### config.mk
export PLATFORM = ihp-sg13g2
export DESIGN_NAME = osfm_output_shifter_pipe_flat
export DESIGN_NICKNAME = d
export VERILOG_FILES = /design/src/rtl/osfm_output_shifter_pipe_if.sv /design/src/rtl/osfm_output_shifter_pipe.sv /design/src/flat_wrapper.sv
export SDC_FILE = /design/constraint.sdc
export NUM_CORES = 1
export LEC_CHECK = 0
export BUFFER_PORTS_ARGS = -buffer_cell sg13g2_buf_4
export CAP_MARGIN = 40
export CORE_MARGIN = 24
export CORE_UTILIZATION = 50
export DETAILED_ROUTE_END_ITERATION = 10
export PLACE_DENSITY = 0.71
export SYNTH_ARGS = -nofsm -noshare
export SYNTH_HDL_FRONTEND = slang
export SYNTH_SLANG_ARGS = --single-unit
### constraint.sdc
create_clock -name clk -period 1.6 [get_ports clk]
set_input_delay 0.32 -clock clk [delete_from_list [all_inputs] [get_ports clk]]
set_output_delay 0.32 -clock clk [all_outputs]
set_load 0.01 [all_outputs]
### src/rtl/osfm_output_shifter_pipe_if.sv
// Stream bundle between the multiplier core, the output shifter and the accumulator.
// Carries the product with its operand step counts in, and the rescaled result out.
interface osfm_output_shifter_pipe_if #(
    parameter int BITWIDTH        = 32,
    parameter int OSFM_BITWIDTH_I = 16,
    parameter int MAX_STEPS       = 2
);
    localparam int PW = 2 * OSFM_BITWIDTH_I;
    localparam int SW = $clog2(MAX_STEPS + 1);

    logic                in_valid;
    logic                in_ready;
    logic [PW-1:0]       shiftin;
    logic [SW-1:0]       steps_a;
    logic [SW-1:0]       steps_b;
    logic                out_valid;
    logic                out_ready;
    logic [BITWIDTH-1:0] shiftout;

    modport master (
        output in_valid, shiftin, steps_a, steps_b, out_ready,
        input  in_ready, out_valid, shiftout
    );

    modport slave (
        input  in_valid, shiftin, steps_a, steps_b, out_ready,
        output in_ready, out_valid, shiftout
    );
endinterface

### src/rtl/osfm_output_shifter_pipe.sv
// Two-stage output shifter: restores product scale by arithmetic right shift of k*SHIFTDISTANCE bits.
// Optional OSFM_OUTPUT_ROUND_EN adds round-half-up on the last shifted-out bit.
module osfm_output_shifter_pipe #(
    parameter int BITWIDTH        = 32,
    parameter int OSFM_BITWIDTH_I = 16,
    parameter int SHIFTDISTANCE   = 4,
    parameter int MAX_STEPS       = 2,
    parameter int CNT_WIDTH       = 16
) (
    input  logic                         clk,
    input  logic                         rst_n,
    osfm_output_shifter_pipe_if.slave    bus,
    input  logic                         cnt_clear,
    output logic [CNT_WIDTH-1:0]         shift_count
);
    localparam int PW  = 2 * OSFM_BITWIDTH_I;
    localparam int SW  = $clog2(MAX_STEPS + 1);
    localparam int KW  = $clog2(2 * MAX_STEPS + 1);
    localparam int SHW = $clog2(2 * MAX_STEPS * SHIFTDISTANCE + 1);

    generate
        if ((PW < BITWIDTH) || ((2 * MAX_STEPS * SHIFTDISTANCE) > (BITWIDTH - 1))) begin : g_param_check
            $error("osfm_output_shifter_pipe: illegal BITWIDTH/OSFM_BITWIDTH_I/SHIFTDISTANCE/MAX_STEPS combination");
        end
    endgenerate

    function automatic logic [SW-1:0] clamp_steps(input logic [SW-1:0] s);
        if (s > SW'(MAX_STEPS)) begin
            return SW'(MAX_STEPS);
        end else begin
            return s;
        end
    endfunction

    logic                 s1_valid_r;
    logic [BITWIDTH-1:0]  s1_top_r;
    logic [KW-1:0]        s1_k_r;
    logic                 s2_valid_r;
    logic [BITWIDTH-1:0]  shiftout_r;
    logic [CNT_WIDTH-1:0] count_r;

    logic                 s1_adv_s;
    logic                 in_ready_s;
    logic                 accept_s;
    logic                 s2_load_s;
    logic [KW-1:0]        k_in_s;
    logic [SHW-1:0]       sh_amt_s;
    logic [BITWIDTH-1:0]  shifted_s;
`ifdef OSFM_OUTPUT_ROUND_EN
    logic [BITWIDTH-1:0]  round_src_s;
`endif

    // Handshake: in_ready depends only on stage occupancy and out_ready, never on in_valid.
    always_comb begin
        s1_adv_s   = !s2_valid_r || bus.out_ready;
        in_ready_s = !s1_valid_r || s1_adv_s;
        accept_s   = bus.in_valid && in_ready_s;
        s2_load_s  = s1_valid_r && s1_adv_s;
        k_in_s     = KW'(clamp_steps(bus.steps_a)) + KW'(clamp_steps(bus.steps_b));
    end

    // Stage 2 datapath: arithmetic shift of the registered top slice, optional rounding.
    always_comb begin
        sh_amt_s  = SHW'(s1_k_r * SHIFTDISTANCE);
        shifted_s = BITWIDTH'($signed(s1_top_r) >>> sh_amt_s);
`ifdef OSFM_OUTPUT_ROUND_EN
        // For k>0 the shift is at least SHIFTDISTANCE, so sh_amt_s-1 is a valid bit position.
        round_src_s = s1_top_r >> (sh_amt_s - SHW'(1));
        if (s1_k_r != {KW{1'b0}}) begin
            shifted_s = shifted_s + {{(BITWIDTH-1){1'b0}}, round_src_s[0]};
        end else begin
            shifted_s = shifted_s;
        end
`endif
    end

    // Stage 1 register: capture product top slice and clamped step sum on acceptance.
    always_ff @(posedge clk) begin
        if (!rst_n) begin
            s1_valid_r <= 1'b0;
            s1_top_r   <= {BITWIDTH{1'b0}};
            s1_k_r     <= {KW{1'b0}};
        end else if (accept_s) begin
            s1_valid_r <= 1'b1;
            s1_top_r   <= bus.shiftin[PW-1 -: BITWIDTH];
            s1_k_r     <= k_in_s;
        end else if (s2_load_s) begin
            s1_valid_r <= 1'b0;
        end
    end

    // Stage 2 register: result held stable while the consumer stalls.
    always_ff @(posedge clk) begin
        if (!rst_n) begin
            s2_valid_r <= 1'b0;
            shiftout_r <= {BITWIDTH{1'b0}};
        end else if (s2_load_s) begin
            s2_valid_r <= 1'b1;
            shiftout_r <= shifted_s;
        end else if (bus.out_ready) begin
            s2_valid_r <= 1'b0;
        end
    end

    // Saturating count of accepted transactions that needed a shift; clear wins.
    always_ff @(posedge clk) begin
        if (!rst_n) begin
            count_r <= {CNT_WIDTH{1'b0}};
        end else if (cnt_clear) begin
            count_r <= {CNT_WIDTH{1'b0}};
        end else if (accept_s && (k_in_s != {KW{1'b0}}) && (count_r != {CNT_WIDTH{1'b1}})) begin
            count_r <= count_r + {{(CNT_WIDTH-1){1'b0}}, 1'b1};
        end
    end

    assign bus.in_ready  = in_ready_s;
    assign bus.out_valid = s2_valid_r;
    assign bus.shiftout  = shiftout_r;
    assign shift_count   = count_r;
endmodule

### src/flat_wrapper.sv
// flat-port wrapper written by rule: the top's interface ports become plain ports
module osfm_output_shifter_pipe_flat 
#(
    parameter int BITWIDTH        = 32,
    parameter int OSFM_BITWIDTH_I = 16,
    parameter int SHIFTDISTANCE   = 4,
    parameter int MAX_STEPS       = 2,
    parameter int CNT_WIDTH       = 16
)
  (clk, rst_n, cnt_clear, shift_count, bus_in_valid, bus_shiftin, bus_steps_a, bus_steps_b, bus_out_ready, bus_in_ready, bus_out_valid, bus_shiftout);
  osfm_output_shifter_pipe_if #(.BITWIDTH(BITWIDTH), .OSFM_BITWIDTH_I(OSFM_BITWIDTH_I), .MAX_STEPS(MAX_STEPS)) bus_i ();
  input  logic clk;
  input  logic rst_n;
  input  logic cnt_clear;
  output logic [CNT_WIDTH-1:0] shift_count;
  input wire logic [$bits(bus_i.in_valid)-1:0] bus_in_valid;
  input wire logic [$bits(bus_i.shiftin)-1:0] bus_shiftin;
  input wire logic [$bits(bus_i.steps_a)-1:0] bus_steps_a;
  input wire logic [$bits(bus_i.steps_b)-1:0] bus_steps_b;
  input wire logic [$bits(bus_i.out_ready)-1:0] bus_out_ready;
  output wire logic [$bits(bus_i.in_ready)-1:0] bus_in_ready;
  output wire logic [$bits(bus_i.out_valid)-1:0] bus_out_valid;
  output wire logic [$bits(bus_i.shiftout)-1:0] bus_shiftout;
  assign bus_i.in_valid = bus_in_valid;
  assign bus_i.shiftin = bus_shiftin;
  assign bus_i.steps_a = bus_steps_a;
  assign bus_i.steps_b = bus_steps_b;
  assign bus_i.out_ready = bus_out_ready;
  assign bus_in_ready = bus_i.in_ready;
  assign bus_out_valid = bus_i.out_valid;
  assign bus_shiftout = bus_i.shiftout;
  osfm_output_shifter_pipe #(.BITWIDTH(BITWIDTH), .OSFM_BITWIDTH_I(OSFM_BITWIDTH_I), .SHIFTDISTANCE(SHIFTDISTANCE), .MAX_STEPS(MAX_STEPS), .CNT_WIDTH(CNT_WIDTH)) u_core (.clk(clk), .rst_n(rst_n), .bus(bus_i), .cnt_clear(cnt_clear), .shift_count(shift_count));
endmodule
==> run_results.csv <==
group,metric,value,unit
run_status,status,"finished, violations left",
run_status,violations,"max-fanout violations",
place,place_ws,0.2113,ns
setup_path,end_kind,"output port",
global_routing,grt_max_degree,17,
setup_path,cp_slowest_cell,"dfrbpq_1",
final_layout,seq_area,4164,sq um
sta,fmax,0.7789,GHz
clocking,htreeDepth,4,
drt,drtPass1Iterations,4,
power_and_ir_drop,powerDensity,445.6,nW/um^2
drt,drc_errors,0,
die,rows,34,
setup_path,cp_top_family,"buffers and inverters",
clocking,clock_latency,0.34,ns
clocking,clock_path_buffers,2,
power_and_ir_drop,leakage,446.2,nW
setup_path,worstReg2RegStart,"u_core.s1_k_r[0]$_SDFFE_PN0P_",
clocking,clk_pin_slew,0.03,ns
clocking,cts_setup_buffers,0,
logic_synthesis,synth_seq_cells,85,
drt,wl_per_cell,25.95,um
power_and_ir_drop,power,4.977,mW
sta,setup_viol,0,
clocking,holdBufCountCts,0,
clocking,cts.sinks,85,
setup_path,critPathLaunch,"u_core.s1_valid_r$_SDFFE_PN0P_",
final_layout,final_common_cell,"buf_4",
logic_synthesis,ys_types,31,
setup_path,max_stage_delay,0.21,ns
drt,routed_wl,17.49,mm
drt,avgViaCountPerCell,5.690,
sta,slew_headroom,85.66,%
die,die_y,181.6,um
final_layout,areaGrowthSynthToFinish,25.17,%
final_layout,insertedDiodeCount,0,
die,die_w,181.6,um
clocking,tritoncts,"built",
setup_path,critPathKind,"flop to output port",
clocking,cts-resized-gates,0,
place,dp_hpwl,14.24,mm
global_routing,grt.busiest_layer,"Metal2",
sta,worst_pin_slew,0.3596,ns
global_routing,grt_pass1_vias,4068,
flow_run,max_cap_viol_count,0,
global_routing,use_metal4,0,%
die,core_area,17150,sq um
sta,drv_fanout,1,
logic_synthesis,syn_inst,462,
sta,setup_tns,0,ns
drt,first_iter_violations,235,
final_layout,multi_input_area,4128,sq um
min_path,hold_depth,3,
logic_synthesis,syn_area_per_cell,19.31,sq um
min_path,hp-start,"rst_n",
clocking,cts_root_buf,"buf_4",
drt,detail-route-antenna-nets,0,
setup_path,path_buf_inv,2,
sta,skew,0.005243,ns
final_layout,drive_above_1_share,17.36,%
sta,slew_viol_final,0,
final_layout,final_cell_mix,"buf_4, dfrbpq_1, tiehi",
sta,hold_viol,0,
global_routing,track_usage,7.331,%
logic_synthesis,syn-cell-area,8923,sq um
global_routing,use_metal2,18.36,%
sta,finalCriticalPeriod,1.284,ns
clocking,numCtsBuffers,17,
global_routing,antenna_found_initial,0,
drt,vias,3835,
global_routing,gr-total-overflow,0,
logic_synthesis,synth_warnings,1,
setup_path,crit_chain,"nand3b_1, buf_1, buf_4",
setup_path,path_max_fanout,6,
sta,final.period_utilization,80.24,%
final_layout,final.fill_count,843,
final_layout,nets,706,
place,gp_congestion,0.5167,
min_path,hold_path_class,"primary input to flop",
setup_path,required,1.28,ns
sta,rsz0062_at_grt,"false",
global_routing,grt_pass1_wl,27.51,mm
die,tap_cells,0,
setup_path,cp_data_arrival_time,0.96,ns
setup_path,critical_path_depth,3,
place,portBuffers,90,
die,die-area,32970,sq um
setup_path,reg2reg_depth,5,
global_routing,use_metal3,11.69,%
sta,worst_slack,0.3162,ns
setup_path,start_kind,"flop",
die,io_pins,91,
logic_synthesis,ys_seq_area_share,46.67,%
die,initial_core_util,52.03,%
power_and_ir_drop,ir_worst_vdd,0.01029,V
final_layout,fin_util,65.13,%
report_power, final:
part | total (mW) | internal, mW | switching [mW]
registers | 3.07 | 3.00 | 0.0668
logic | 0.576 | 0.337 | 0.239
clock network | 1.34 | 0.774 | 0.561
cells by family (layout without fill, tap and decap cells):
kind of cell           Yosys count  after routing  share of synthesized area [%]
AND/OR/NAND/NOR                143            143                          15.37
multiplexers                    73             73                          19.99
XOR/XNOR                         1              1                         0.1627
buffers and inverters           57            185                          6.995
flip-flops                      85             85                          46.67
other                            1             85                        0.08133
AO/OA/AOI/OAI                  102            102                          10.74
synthesized netlist by cell type:
cell / number / area share [%]
dfrbpq_1: 85 / 47
mux2_1: 50 / 10
a21oi_1: 49 / 5.0
o21ai_1: 47 / 4.8
and2_1: 46 / 4.7
mux4_1: 23 / 9.8
buf_1: 20 / 1.6
nor2b_1: 16 / 1.6
nand2b_1: 14 / 1.4
inv_1: 12 / 0.73
buf_8: 11 / 2.9
nand4_1: 11 / 1.3
nor2_1: 11 / 0.89
buf_2: 9 / 0.92
nand2_1: 8 / 0.65
nand3_1: 7 / 0.71
a221oi_1: 6 / 0.98
and4_1: 6 / 0.98
nor3_1: 6 / 0.61
buf_4: 5 / 0.81
or2_1: 4 / 0.41
nor4_1: 3 / 0.37
nand3b_1: 2 / 0.28
nor2_2: 2 / 0.24
nor3_2: 2 / 0.37
or4_1: 2 / 0.33
and3_1: 1 / 0.14
and4_2: 1 / 0.18
or3_1: 1 / 0.14
tiehi: 1 / 0.081
xnor2_1: 1 / 0.16
registers in the layout, indices dropped and copies added (netlist names):
register,count
u_core.bus.out_valid,1
u_core.bus.shiftout,32
u_core.s1_k_r,3
u_core.s1_top_r,32
u_core.s1_valid_r,1
u_core.shift_count,16
worst paths after layout:
kind | to | slack, ns
setup / recovery | bus_in_ready | 0.32
hold / removal | u_core.bus.out_valid$_SDFFE_PN0P_ | 0.17
setup reg to reg | u_core.bus.shiftout[12]$_SDFFE_PN0P_ | 0.34
hold reg to reg | u_core.bus.shiftout[28]$_SDFFE_PN0P_ | 0.30
worst reg2reg max path, delay by kind of cell (launching register included):
kind	cells	stage delay, ns
DFF	1	0.34
muxes	1	0.28
and+or+nand+nor	1	0.08
buffers and inverters	1	0.25
AOI/OAI and AO/OA	2	0.20
cell type report:
cell class                 instances  area share (%)
inverter                          12          0.5848
clock buffer                      17           3.509
tie                               85           5.523
sequential                        85           37.28
multi-input combinational        319           36.96
timing repair buffer             145           15.61
clock inverter                    11          0.5361
metal layers:
metal | share of wire [%] | wire length [um] | vias up
Metal1 | - | - | 2081
Metal2 | 54 | 9419 | 1704
Metal4 | 1.1 | 201 | 0
Metal5 | 0 | 0 | -
Metal3 | 45 | 7872 | 50
per-stage QoR:
stage / instances / cell area, sq um / hold slack, ns
final: 674 / 11170 / 0.1717
after global routing: 674 / 11170 / 0.1529
after CTS: 674 / 11170 / 0.1623
after detailed placement: 646 / 10720 / 0.2962
after global placement: 646 / 10720 / 0.2902
after floorplan: 546 / 9533 / 0.2923
Note: power is estimated with default switching activity, not from simulation.
